`src/rtl/sumador_restador_bcd_serie_if.sv`:
```
// Handshake and operand/result bundle for the digit-serial BCD adder/subtractor.
interface sumador_restador_bcd_serie_if #(
  parameter int N_DIGITOS = 4
);
  logic                   start;
  logic                   mux_suma_resta;
  logic                   Acarreo_in;
  logic [4*N_DIGITOS-1:0] A;
  logic [4*N_DIGITOS-1:0] B;
  logic                   busy;
  logic                   done;
  logic [4*N_DIGITOS-1:0] Z;
  logic                   Acarreo_out;
  logic                   error;

  // Requester side: drives the operation, observes the result.
  modport master (
    output start, mux_suma_resta, Acarreo_in, A, B,
    input  busy, done, Z, Acarreo_out, error
  );

  // Arithmetic unit side.
  modport slave (
    input  start, mux_suma_resta, Acarreo_in, A, B,
    output busy, done, Z, Acarreo_out, error
  );
endinterface

```
`src/rtl/sumador_restador_bcd_serie.sv`:
```
// Digit-serial packed-BCD adder/subtractor: one digit per clock, LSD first.
// Subtraction is A + 10's complement of B (nines' complement plus carry-in 1).
module sumador_restador_bcd_serie #(
  parameter int N_DIGITOS = 4
) (
  input  logic                          clk,
  input  logic                          reset,
  sumador_restador_bcd_serie_if.slave   bus
);
  localparam int W  = 4*N_DIGITOS;
  localparam int CW = (N_DIGITOS > 1) ? $clog2(N_DIGITOS) : 1;

  typedef enum logic [1:0] {IDLE, CALC, DONE} state_t;

  state_t         state, state_n;
  logic [CW-1:0]  cnt;
  logic [W-1:0]   a_sh, b_sh, res, res_n, z_q;
  logic           sub, c, co_q, err_lat, err_q;
  logic           last, bad;
  logic [3:0]     a_d, b_d, b_eff, dig;
  logic [4:0]     s;
  logic           c_n;

  assign last = (cnt == CW'(N_DIGITOS-1));

  // State register.
  always_ff @(posedge clk or posedge reset) begin
    if (reset) state <= IDLE;
    else       state <= state_n;
  end

  // Next-state decode: start only matters in IDLE, DONE always returns to IDLE.
  always_comb begin
    state_n = state;
    case (state)
      IDLE:    if (bus.start) state_n = CALC;
      CALC:    if (last)      state_n = DONE;
      DONE:    state_n = IDLE;
      default: state_n = IDLE;
    endcase
  end

  // One decimal digit step; 5-bit sum tops out at 15+15+1.
  always_comb begin
    a_d   = a_sh[3:0];
    b_d   = b_sh[3:0];
    b_eff = sub ? (4'd9 - b_d) : b_d;
    s     = {1'b0, a_d} + {1'b0, b_eff} + {4'd0, c};
    dig   = s[3:0];
    c_n   = 1'b0;
    if (s > 5'd9) begin
      dig = s[3:0] + 4'd6;
      c_n = 1'b1;
    end
  end

  // Flag any non-decimal digit in the operands about to be latched.
  always_comb begin
    bad = 1'b0;
    for (int i = 0; i < N_DIGITOS; i++)
      if (bus.A[4*i +: 4] > 4'd9 || bus.B[4*i +: 4] > 4'd9) bad = 1'b1;
  end

  // New digits enter the result from the top so digit 0 lands in [3:0] at the end.
  if (N_DIGITOS == 1) begin : g_res1
    assign res_n = dig;
  end else begin : g_resn
    assign res_n = {dig, res[W-1:4]};
  end

  // Operand/result datapath; published outputs only move on the final digit.
  always_ff @(posedge clk or posedge reset) begin
    if (reset) begin
      a_sh    <= '0;
      b_sh    <= '0;
      res     <= '0;
      z_q     <= '0;
      cnt     <= '0;
      sub     <= 1'b0;
      c       <= 1'b0;
      co_q    <= 1'b0;
      err_lat <= 1'b0;
      err_q   <= 1'b0;
    end else begin
      case (state)
        IDLE: if (bus.start) begin
          a_sh    <= bus.A;
          b_sh    <= bus.B;
          sub     <= bus.mux_suma_resta;
          c       <= bus.mux_suma_resta ? 1'b1 : bus.Acarreo_in;
          cnt     <= '0;
          res     <= '0;
          err_lat <= bad;
        end
        CALC: begin
          a_sh <= a_sh >> 4;
          b_sh <= b_sh >> 4;
          c    <= c_n;
          res  <= res_n;
          cnt  <= cnt + 1'b1;
          if (last) begin
            z_q   <= res_n;
            co_q  <= c_n;
            err_q <= err_lat;
          end
        end
        default: ;
      endcase
    end
  end

  assign bus.busy        = (state == CALC);
  assign bus.done        = (state == DONE);
  assign bus.Z           = z_q;
  assign bus.Acarreo_out = co_q;
  assign bus.error       = err_q;
endmodule

```
`src/flat_wrapper.sv`:
```
// flat-port wrapper written by rule: the top's interface ports become plain ports
module sumador_restador_bcd_serie_flat 
#(
  parameter int N_DIGITOS = 4
)
  (clk, reset, bus_start, bus_mux_suma_resta, bus_Acarreo_in, bus_A, bus_B, bus_busy, bus_done, bus_Z, bus_Acarreo_out, bus_error);
  sumador_restador_bcd_serie_if #(.N_DIGITOS(N_DIGITOS)) bus_i ();
  input  logic clk;
  input  logic reset;
  input wire logic [$bits(bus_i.start)-1:0] bus_start;
  input wire logic [$bits(bus_i.mux_suma_resta)-1:0] bus_mux_suma_resta;
  input wire logic [$bits(bus_i.Acarreo_in)-1:0] bus_Acarreo_in;
  input wire logic [$bits(bus_i.A)-1:0] bus_A;
  input wire logic [$bits(bus_i.B)-1:0] bus_B;
  output wire logic [$bits(bus_i.busy)-1:0] bus_busy;
  output wire logic [$bits(bus_i.done)-1:0] bus_done;
  output wire logic [$bits(bus_i.Z)-1:0] bus_Z;
  output wire logic [$bits(bus_i.Acarreo_out)-1:0] bus_Acarreo_out;
  output wire logic [$bits(bus_i.error)-1:0] bus_error;
  assign bus_i.start = bus_start;
  assign bus_i.mux_suma_resta = bus_mux_suma_resta;
  assign bus_i.Acarreo_in = bus_Acarreo_in;
  assign bus_i.A = bus_A;
  assign bus_i.B = bus_B;
  assign bus_busy = bus_i.busy;
  assign bus_done = bus_i.done;
  assign bus_Z = bus_i.Z;
  assign bus_Acarreo_out = bus_i.Acarreo_out;
  assign bus_error = bus_i.error;
  sumador_restador_bcd_serie #(.N_DIGITOS(N_DIGITOS)) u_core (.clk(clk), .reset(reset), .bus(bus_i));
endmodule
```
`config.mk`:
```
export PLATFORM = ihp-sg13g2
export DESIGN_NAME = sumador_restador_bcd_serie_flat
export DESIGN_NICKNAME = d
export VERILOG_FILES = /design/src/rtl/sumador_restador_bcd_serie_if.sv /design/src/rtl/sumador_restador_bcd_serie.sv /design/src/flat_wrapper.sv
export SDC_FILE = /design/constraint.sdc
export NUM_CORES = 1
export LEC_CHECK = 0
export BUFFER_PORTS_ARGS = -buffer_cell sg13g2_buf_2
export CORE_MARGIN = 17
export CORE_UTILIZATION = 30
export DETAILED_ROUTE_END_ITERATION = 16
export GPL_TIMING_DRIVEN = 0
export REMOVE_ABC_BUFFERS = 1
export SKIP_CTS_REPAIR_TIMING = 1
export SLEW_MARGIN = 15
export SYNTH_ARGS = -nofsm -noshare
export SYNTH_HDL_FRONTEND = slang
export SYNTH_SLANG_ARGS = --single-unit
```
`constraint.sdc`:
```
create_clock -name clk -period 1.4 [get_ports clk]
set_input_delay 0.07 -clock clk [delete_from_list [all_inputs] [get_ports clk]]
set_output_delay 0.07 -clock clk [all_outputs]
set_load 0.005 [all_outputs]
```
==> reports/qor.txt, run 1 <==
Metal2 global-route usage: 14.4%
Class of the worst hold path: input pin to flip-flop
Pwr Density: 1240 nW/um^2
Sw frac: 30.0%
DRC Markers: 0
Hold Path Stages: 3
Seq/Total Area, Yosys: 53.8%
Failing checks: fanout limit
RSZ-0062 raised after global routing: true
Clk sinks: 69
Metal4 GRT Util: 0%
Pint: 7.29 mW
Global-route Metal3 utilization: 9.12%
Fin cells: 519
Number of global-route vias before repair: 3149
Period utilization: 99.2%
Final hold viol count: 0
Reg area: 3390 sq um
Final setup viols: 0
I/O pins: 57
Critical Path RT: 1.57 ns
Synth cell types: 31
R2r worst-path depth: 9
Mapped Cells: 370
Combinational fraction of design power: 36.0%
DP Cell Count: 445
Dpl hpwl: 9900 um
Area after DPL: 6870 sq um
Total core area: 20200 sq um
Clock network power share: 23.6%
Crit start category: flip-flop
Antenna diodes: 0
WHS: 0.000336 ns
WL final: 13600 um
Skew final: 0.00840 ns
Via/cell ratio: 6.10
Critical Path Sink Type: flip-flop
Overall power: 10.4 mW
GRT busiest layer: Metal2
CP Data Arrival Time: 1.56 ns
Yosys warns: 1
Pre-CTS setup slack: -0.560 ns
Largest net degree at the start of global routing: 17
Max Slew Vio Count: 0
Antenna-violating nets left: 0
H-tree depth: 4
PortBufs: 56
Antenna violations before repair: 0
CTS buffer count: 17
Outcome: finished, violations left
Final RePlAce weighted congestion: 0.514
Worst skew pair latency: 0.30 ns
Leakage: 801 nW
DR WL/cell: 26.2 um
Fill count: 1231
Synthesis-to-finish area growth: 33.5%
Starting Density: 31.1%
Area occupied by multi-input gates: 2580 sq um
Tapcell count: 0
Most frequent cells in the layout: dfrbpq_1, buf_2, o21ai_1, buf_1, inv_1
Die area: 32000 sq um
Fmax: 0.720 GHz
Syn avg cell area: 17.0 sq um
Sequential Power Share: 40.3%
Ys flop type: dfrbpq_1
DR vias: 3165
Post-route setup slack: 0.0113 ns
Worst-margin pin slew: 0.502 ns
Width of the die: 179 um
Most common cell after layout, fill and taps aside: dfrbpq_1
Fin area: 8400 sq um
Worst-path clk slew: 0.03 ns
TritonCTS clock tree: done
Drt first pass iters: 4
Max clock buf depth: 2
Final #Nets: 547
Setup CP Type: flip-flop to flip-flop
Share of layout cells above drive strength 1: 21.0%
Root Driver: buf_8
Max-cap check violation count: 0
Row count: 37
DR iter-0 viols: 140
Remaining global-route overflow: 0
Global-route wire length before repair: 20400 um
Slew margin rel.: 80.0%
Max FO, Critical Path: 5
Pins over their fanout limit: 1
#FFs+latches synth: 69
Die height: 179 um
NetSw: 3.13 mW
Crit path time final: 1.39 ns
Worst vdd ir: 0.0189 V
Total track usage: 5.73%
Cell Area, Synth: 6290 sq um
-- flip-flops by register name, indices dropped and copies added, names as in the netlist --
name	cells
u_core.a_sh	16
u_core.b_sh	16
u_core.bus.Acarreo_out	1
u_core.bus.Z	16
u_core.bus.error	1
u_core.c	1
u_core.cnt	2
u_core.err_lat	1
u_core.res	12
u_core.state	2
u_core.sub	1
-- Yosys cell counts, types with 3 or more instances --
master / n / share of area (%)
a21oi_1: 36 / 5.2
a221oi_1: 7 / 1.6
a22oi_1: 21 / 3.6
and2_1: 24 / 3.5
buf_1: 13 / 1.5
buf_4: 5 / 1.2
dfrbpq_1: 69 / 54
inv_1: 28 / 2.4
mux2_1: 17 / 4.9
nand2_1: 37 / 4.3
nand3_1: 5 / 0.72
nand4_1: 7 / 1.2
nor2_1: 15 / 1.7
nor3_1: 6 / 0.87
o21ai_1: 51 / 7.4
or2_1: 3 / 0.43
xnor2_1: 6 / 1.4
-- power groups by stage --
stage	clock network [mW]	registers (mW)	logic [mW]
final	2.46	4.20	3.75
after global routing	2.57	4.28	4.18
after CTS	2.49	4.19	3.21
after detailed placement	0	4.22	3.20
after global placement	0	4.20	2.89
after floorplan	0	4.15	2.19
-- kinds of logic after synthesis --
| group | share of synthesized area, % |
|---|---|
| mux | 5.22 |
| flops | 53.8 |
| xor+xnor | 1.85 |
| buf+inv | 5.94 |
| compound gates | 18.0 |
| simple gates | 15.2 |
-- critical path: stages (launching register included) --
cell and delay (ns):
dfrbpq_2 0.20, xnor2_1 0.16, or2_1 0.15, buf_1 0.07, a221oi_1 0.16, buf_2 0.14, or3_1 0.09, nand4_1 0.13
a22oi_1 0.12, o21ai_1 0.05
-- worst paths after layout --
path                                start                to  slack (ns)
max                            u_core.sub    u_core.res[15]        0.01
min                              bus_A[7]    u_core.a_sh[7]      0.0003
max reg2reg                    u_core.sub    u_core.res[15]        0.01
min reg2reg                u_core.a_sh[4]    u_core.a_sh[4]        0.28
max in group asynchronous           reset  u_core.bus.Z[15]        0.55
min in group asynchronous           reset    u_core.res[14]        0.29
-- layout make-up --
type	instances	area share (%)
clock buffers	17	8.93
clock inverters	11	0.713
inverters	29	1.92
multi-input cells	252	30.7
flip-flops and latches	69	40.3
repair buffers	141	17.4
-- layer usage --
metal	routed length, um	share of wire, %
Metal2	7300	54
Metal3	5850	43
Metal4	409	3.0
Metal5	8	0.059
-- through the flow --
stage          util, %  TNS, ns
3_5_place_dp      34.0   -11.51
5_1_grt           41.5   -0.476
2_1_floorplan        -   -57.99
3_3_place_gp      32.6  -153.01
6_report          41.5        0
4_1_cts           38.0   -12.52
No activity file was read; power rests on OpenSTA's default activity.
==> run 2: changes to the inputs <==
- CORE_UTILIZATION: 30 -> 45
- PLACE_DENSITY: unset -> 0.67
- clock period: 1.4 -> 1.65 ns (I/O delays scaled with it)
==> run 2 against run 1 <==
The run still ends with fanout limit unresolved. Non-clock buffer count down 9. Final cell count decreased by 1.7%. Register-to-register slack improved by 0.11 ns. Via count shrank 3.9%. Sequential power fell by 15%.
==> reports/qor.txt, run 2 (synthesis gave the netlist of run 1 again) <==
Width of the die: 152 um (was 179 um)
Class of the worst hold path: input pin to flip-flop (unchanged)
Setup CP Type: flip-flop to flip-flop (unchanged)
Dpl hpwl: 9140 um (was 9900 um)
Final RePlAce weighted congestion: 0.539 (was 0.514)
Worst-path clk slew: 0.03 ns (about the same)
Antenna diodes: 0 (unchanged)
Row count: 30 (was 37)
TritonCTS clock tree: done (unchanged)
Critical Path RT: 1.86 ns (was 1.57 ns)
CP Cell Sequence: nand2_1, buf_2, buf_2, buf_1, inv_4, buf_4, and3_2, buf_4, mux2_1 (was xnor2_1, or2_1, buf_1, a221oi_1, buf_2, or3_1, nand4_1, a22oi_1, o21ai_1)
Crit path time final: 1.53 ns (was 1.39 ns)
Worst-margin pin slew: 0.448 ns (was 0.502 ns)
Hold wc startpoint: bus_B[3] (was bus_A[7])
Die area: 23200 sq um (was 32000 sq um)
Routed wl Metal4: 408 um (was 409 um)
Drt first pass iters: 4 (unchanged)
I/O pins: 57 (unchanged)
Crit start category: flip-flop (unchanged)
Hold Path Stages: 4 (was 3)
Combinational fraction of design power: 37.1% (was 36.0%)
NetSw: 2.35 mW (was 3.13 mW)
Synthesis-to-finish area growth: 25.8% (was 33.5%)
Number of global-route vias before repair: 3017 (was 3149)
Root Driver: buf_4 (was buf_8)
Sw frac: 31.0% (was 30.0%)
Area occupied by multi-input gates: 2550 sq um (was 2580 sq um)
Routed Metal3 length: 5330 um (was 5850 um)
Largest net degree at the start of global routing: 17 (unchanged)
Antenna violations before repair: 0 (unchanged)
Post-route setup slack: 0.122 ns (was 0.0113 ns)
Clk sinks: 69 (unchanged)
Pre-CTS setup slack: -0.504 ns (was -0.560 ns)
Sequential Power Share: 47.0% (was 40.3%)
Die height: 152 um (was 179 um)
R2r worst-path depth: 9 (unchanged)
Pint: 5.23 mW (was 7.29 mW)
Slowest cell delay on critical path: 0.24 ns (was 0.20 ns)
Fill count: 704 (was 1231)
Final hold viol count: 0 (unchanged)
Starting Density: 47.2% (was 31.1%)
Remaining global-route overflow: 0 (unchanged)
Critical Path Sink Type: flip-flop (unchanged)
DR vias: 3042 (was 3165)
Final #Nets: 538 (was 547)
Critical path's top delay family: buffers and inverters (was simple AND/OR/NAND/NOR gates)
Pins over their fanout limit: 1 (unchanged)
Global-route wire length before repair: 19200 um (was 20400 um)
R2r startpoint: u_core.state[0] (was u_core.sub)
Final setup viols: 0 (unchanged)
Max-cap check violation count: 0 (unchanged)
Via/cell ratio: 5.96 (was 6.10)
Reg2reg end: u_core.bus.Z[1] (was u_core.res[15])
Most frequent cells in the layout: dfrbpq_1, buf_2, o21ai_1, buf_1, inv_1 (unchanged)
Slew margin rel.: 82.1% (was 80.0%)
Antenna-violating nets left: 0 (unchanged)
Max FO, Critical Path: 8 (was 5)
Share of layout cells above drive strength 1: 17.1% (was 21.0%)
Failing checks: fanout limit (unchanged)
R2R Setup Slk: 0.12 ns (was 0.01 ns)
Tapcell count: 0 (unchanged)
Fmax: 0.654 GHz (was 0.720 GHz)
DRC Markers: 0 (unchanged)
Clock network power share: 15.9% (was 23.6%)
PortBufs: 56 (unchanged)
DR iter-0 viols: 152 (was 140)
Slowest stage cell, crit path: dfrbpq_1 (was dfrbpq_2)
CTS buffer count: 17 (unchanged)
H-tree depth: 4 (unchanged)
Total core area: 13300 sq um (was 20200 sq um)
Buf/Inv on CP: 6 (was 2)
Max clock buf depth: 2 (unchanged)
Max Slew Vio Count: 0 (unchanged)
WL final: 12300 um (was 13600 um)
Worst Hold Path EP: u_core.b_sh[3] (was u_core.a_sh[7])
DR WL/cell: 24.2 um (was 26.2 um)
Most common cell after layout, fill and taps aside: dfrbpq_1 (unchanged)
Worst vdd ir: 0.0151 V (was 0.0189 V)
Reg area: 3380 sq um (was 3390 sq um)
CP Data Arrival Time: 1.74 ns (was 1.56 ns)
Leakage: 393 nW (was 801 nW)
WHS: 0.0297 ns (was 0.000336 ns)
Metal2 wire length: 6580 um (was 7300 um)
Outcome: finished, violations left (unchanged)
Worst skew pair latency: 0.33 ns (was 0.30 ns)
Period utilization: 92.6% (was 99.2%)
Core Util, Final: 59.3% (was 41.5%)
Pwr Density: 958 nW/um^2 (was 1240 nW/um^2)
Total track usage: 7.24% (was 5.73%)
Skew final: 0.00498 ns (was 0.00840 ns)
run 2: cell types whose count changed in the layout (fill, tap and decap cells not counted), moves of 3 or more:
| cell | before | now |
|---|---|---|
| buf_16 | 16 | 0 |
| dfrbpq_2 | 3 | 0 |
| buf_8 | 3 | 17 |
| buf_4 | 7 | 3 |
| dfrbpq_1 | 66 | 69 |
| buf_2 | 64 | 59 |
| dlygate4sd3_1 | 26 | 30 |
run 2: routing by layer:
| metal | track usage [%] | part of all wire (%) | vias to the layer above |
|---|---|---|---|
| Metal1 | - | - | 1619 |
| Metal2 | 18.0 | 53 | 1347 |
| Metal3 | 11.7 | 43 | 76 |
| Metal4 | 0 | 3.3 | 0 |
| Metal5 | 0 | 0 | - |
run 2: worst reg2reg max path, stage by stage (launching register included):
cell,delay (ns)
dfrbpq_1,0.24
nand2_1,0.08
buf_2,0.13
buf_2,0.12
buf_1,0.13
inv_4,0.07
buf_4,0.12
and3_2,0.20
buf_4,0.15
mux2_1,0.16
run 2: how the worst max path moves through the flow:
stage / endpoint / slack [ns] / depth (start not counted) / start
finish: u_core.bus.Z[1] / 0.12 / 9 / u_core.state[0]
global placement: u_core.c / -1.66 / 3 / u_core.state[0]
CTS: u_core.bus.Z[0] / -0.52 / 12 / u_core.state[1]
global route: u_core.bus.Z[1] / -0.002 / 10 / u_core.state[1]
detailed placement: u_core.bus.Acarreo_out / -0.50 / 11 / u_core.state[0]
floorplan: u_core.c / -0.78 / 3 / u_core.state[0]
run 2: stage by stage:
step / instance area, sq um / power, mW / TNS [ns] / std cells
after floorplan: 6070 / 5.38 / -35.56 / 350
after global placement: 6580 / 6.07 / -116.64 / 406
after detailed placement: 6880 / 6.26 / -7.80 / 447
after CTS: 7330 / 7.48 / -8.41 / 475
after global routing: 7910 / 8.09 / -0.00239 / 510
final: 7910 / 7.58 / 0 / 510
run 2: cell type report:
cell class | instances | share of cell area, %
repair buffers | 132 | 17.3
clock buffers | 17 | 4.96
inverters | 29 | 2.06
clock inverters | 11 | 0.757
multi-input cells | 252 | 32.2
flip-flops and latches | 69 | 42.7
run 2: power groups by stage:
stage | Combinational (mW) | Sequential (mW) | Clock [mW]
after floorplan | 1.86 | 3.52 | 0
after global placement | 2.49 | 3.58 | 0
final | 2.81 | 3.56 | 1.21
after CTS | 2.69 | 3.56 | 1.23
after global routing | 3.16 | 3.62 | 1.31
after detailed placement | 2.67 | 3.58 | 0
==> run 3: changes to the inputs <==
- CELL_PAD_IN_SITES_DETAIL_PLACEMENT: unset -> 0
- CELL_PAD_IN_SITES_GLOBAL_PLACEMENT: unset -> 2
- CORE_UTILIZATION: 45 -> 38
- PLACE_DENSITY: 0.67 -> unset
- PLACE_DENSITY_LB_ADDON: unset -> 0.1
- clock period: 1.65 -> 1.6 ns (I/O delays scaled with it)
==> run 3 against run 2 <==
The flow still finishes with violations (fanout limit). Final cell count rose by 3.9%. Via count rose by 4.9%. Critical endpoint is now u_core.bus.Z[12]. Non-clock buffer count rose by 20. Sequential cell count did not move. Total power rose by 8.0%. Sequential share of layout area fell by 0.88 points. Largest cell class unchanged.
==> reports/qor.txt, run 3 (synthesis gave the netlist of run 1 again) <==
Number of global-route vias before repair: 3210 (was 3017)
Period utilization: 94.5% (was 92.6%)
Final #Nets: 558 (was 538)
CP Data Arrival Time: 1.73 ns (was 1.74 ns)
Pre-CTS setup slack: -0.720 ns (was -0.504 ns)
Remaining global-route overflow: 0 (unchanged)
Most frequent cells in the layout: dfrbpq_1, buf_2, buf_1, o21ai_1, inv_1 (was dfrbpq_1, buf_2, o21ai_1, buf_1, inv_1)
Crit start category: flip-flop (unchanged)
CP Cell Sequence: xnor2_1, buf_2, buf_1, buf_1, buf_1, buf_1, buf_1, buf_1, buf_1, buf_1, buf_1, buf_1, buf_1, xnor2_1, a21oi_1 (was nand2_1, buf_2, buf_2, buf_1, inv_4, buf_4, and3_2, buf_4, mux2_1)
Die height: 163 um (was 152 um)
TritonCTS clock tree: done (unchanged)
CP endpoint: u_core.bus.Z[12] (was u_core.bus.Z[1])
H-tree depth: 4 (unchanged)
Skew final: 0.00553 ns (was 0.00498 ns)
WP depth: 15 (was 9)
Drt first pass iters: 4 (unchanged)
Fmax: 0.661 GHz (was 0.654 GHz)
Crit path time final: 1.51 ns (was 1.53 ns)
Share of layout cells above drive strength 1: 18.5% (was 17.1%)
DR WL/cell: 25.6 um (was 24.2 um)
WL final: 13600 um (was 12300 um)
Class of the worst hold path: input pin to flip-flop (unchanged)
Setup CP Type: flip-flop to flip-flop (unchanged)
Pwr Density: 1010 nW/um^2 (was 958 nW/um^2)
Worst-margin pin slew: 0.434 ns (was 0.448 ns)
Row count: 33 (was 30)
DR vias: 3190 (was 3042)
DRC Markers: 0 (unchanged)
Clk sinks: 69 (unchanged)
Max-cap check violation count: 0 (unchanged)
Global-route wire length before repair: 20800 um (was 19200 um)
DR iter-0 viols: 134 (was 152)
Antenna violations before repair: 0 (unchanged)
Critical path's top delay family: buffers and inverters (unchanged)
Max FO, Critical Path: 6 (was 8)
Fin area: 8090 sq um (was 7910 sq um)
Starting Density: 39.3% (was 47.2%)
Total core area: 16000 sq um (was 13300 sq um)
Worst vdd ir: 0.0150 V (was 0.0151 V)
Final RePlAce weighted congestion: 0.528 (was 0.539)
Critical Path Sink Type: flip-flop (unchanged)
Critical Path Source: u_core.sub (was u_core.state[0])
Failing checks: fanout limit (unchanged)
Worst skew pair latency: 0.34 ns (was 0.33 ns)
CTS buffer count: 17 (unchanged)
Post-route setup slack: 0.0875 ns (was 0.122 ns)
Pins over their fanout limit: 1 (unchanged)
Via/cell ratio: 6.02 (was 5.96)
DP Cell Count: 448 (was 447)
Worst-path clk slew: 0.03 ns (about the same)
Max clock buf depth: 2 (unchanged)
R2R Setup Slk: 0.09 ns (was 0.12 ns)
R2r worst-path depth: 15 (was 9)
Crit-path most repeated cell: buf_1
Total track usage: 7.08% (was 7.24%)
R2r startpoint: u_core.sub (was u_core.state[0])
Slew margin rel.: 82.7% (was 82.1%)
Dpl hpwl: 9840 um (was 9140 um)
Synthesis-to-finish area growth: 28.6% (was 25.8%)
Slowest stage cell, crit path: dfrbpq_2 (was dfrbpq_1)
Slowest cell delay on critical path: 0.23 ns (was 0.24 ns)
Critical Path RT: 1.81 ns (was 1.86 ns)
I/O pins: 57 (unchanged)
Core Util, Final: 50.6% (was 59.3%)
Buf/Inv on CP: 12 (was 6)
Die area: 26500 sq um (was 23200 sq um)
Overall power: 8.19 mW (was 7.58 mW)
Tapcell count: 0 (unchanged)
Most common cell after layout, fill and taps aside: dfrbpq_1 (unchanged)
Antenna-violating nets left: 0 (unchanged)
Area after DPL: 6890 sq um (was 6880 sq um)
Width of the die: 163 um (was 152 um)
Antenna diodes: 0 (unchanged)
Outcome: finished, violations left (unchanged)
Reg2reg end: u_core.bus.Z[12] (was u_core.bus.Z[1])
Largest net degree at the start of global routing: 17 (unchanged)
Final hold viol count: 0 (unchanged)
Leakage: 541 nW (was 393 nW)
Max Slew Vio Count: 0 (unchanged)
Fin cells: 530 (was 510)
Root Driver: buf_4 (unchanged)
PortBufs: 56 (unchanged)
Final setup viols: 0 (unchanged)
-- run 3: power by group --
group / internal, mW / total, mW / switching [mW]
logic: 1.45 / 3.23 / 1.78
clock network: 0.774 / 1.29 / 0.513
registers: 3.38 / 3.67 / 0.292
total: 5.60 / 8.19 / 2.58
-- run 3: metrics by stage --
step	setup TNS [ns]	hold slack, ns
2_1_floorplan	-38.91	0.191
3_3_place_gp	-140.29	0.260
3_5_place_dp	-12.49	0.262
4_1_cts	-12.96	-0.0925
5_1_grt	-0.0992	0.0207
6_report	0	0.0244
-- run 3: how the worst min path moves through the flow --
stage	start	end	slack, ns	cells after the start
finish	bus_B[3]	u_core.b_sh[3]	0.02	4
global route	bus_B[3]	u_core.b_sh[3]	0.02	4
CTS	bus_B[12]	u_core.b_sh[12]	-0.09	3
detailed placement	bus_B[12]	u_core.b_sh[12]	0.26	3
global placement	bus_B[12]	u_core.b_sh[12]	0.26	3
floorplan	bus_A[12]	u_core.a_sh[12]	0.19	2
-- run 3: routing by layer --
metal	up-vias	global-route usage, %	wire [um]
Metal1	1659	-	-
Metal2	1464	17.3	7220
Metal3	67	11.6	6000
Metal4	0	0	351
Metal5	-	0	0
-- run 3: worst min-delay path: stages --
cell	delay, ns
buf_2	0.06
mux2_1	0.09
nor2_1	0.03
a21oi_1	0.03
-- run 3: cell type report --
cell class	instances	area (sq um)
Sequential cell	69	3390
Multi-Input combinational cell	252	2550
Timing Repair Buffer	152	1540
Clock inverter	11	59.9
Clock buffer	17	392
Inverter	29	161
Fill cell	941	7900
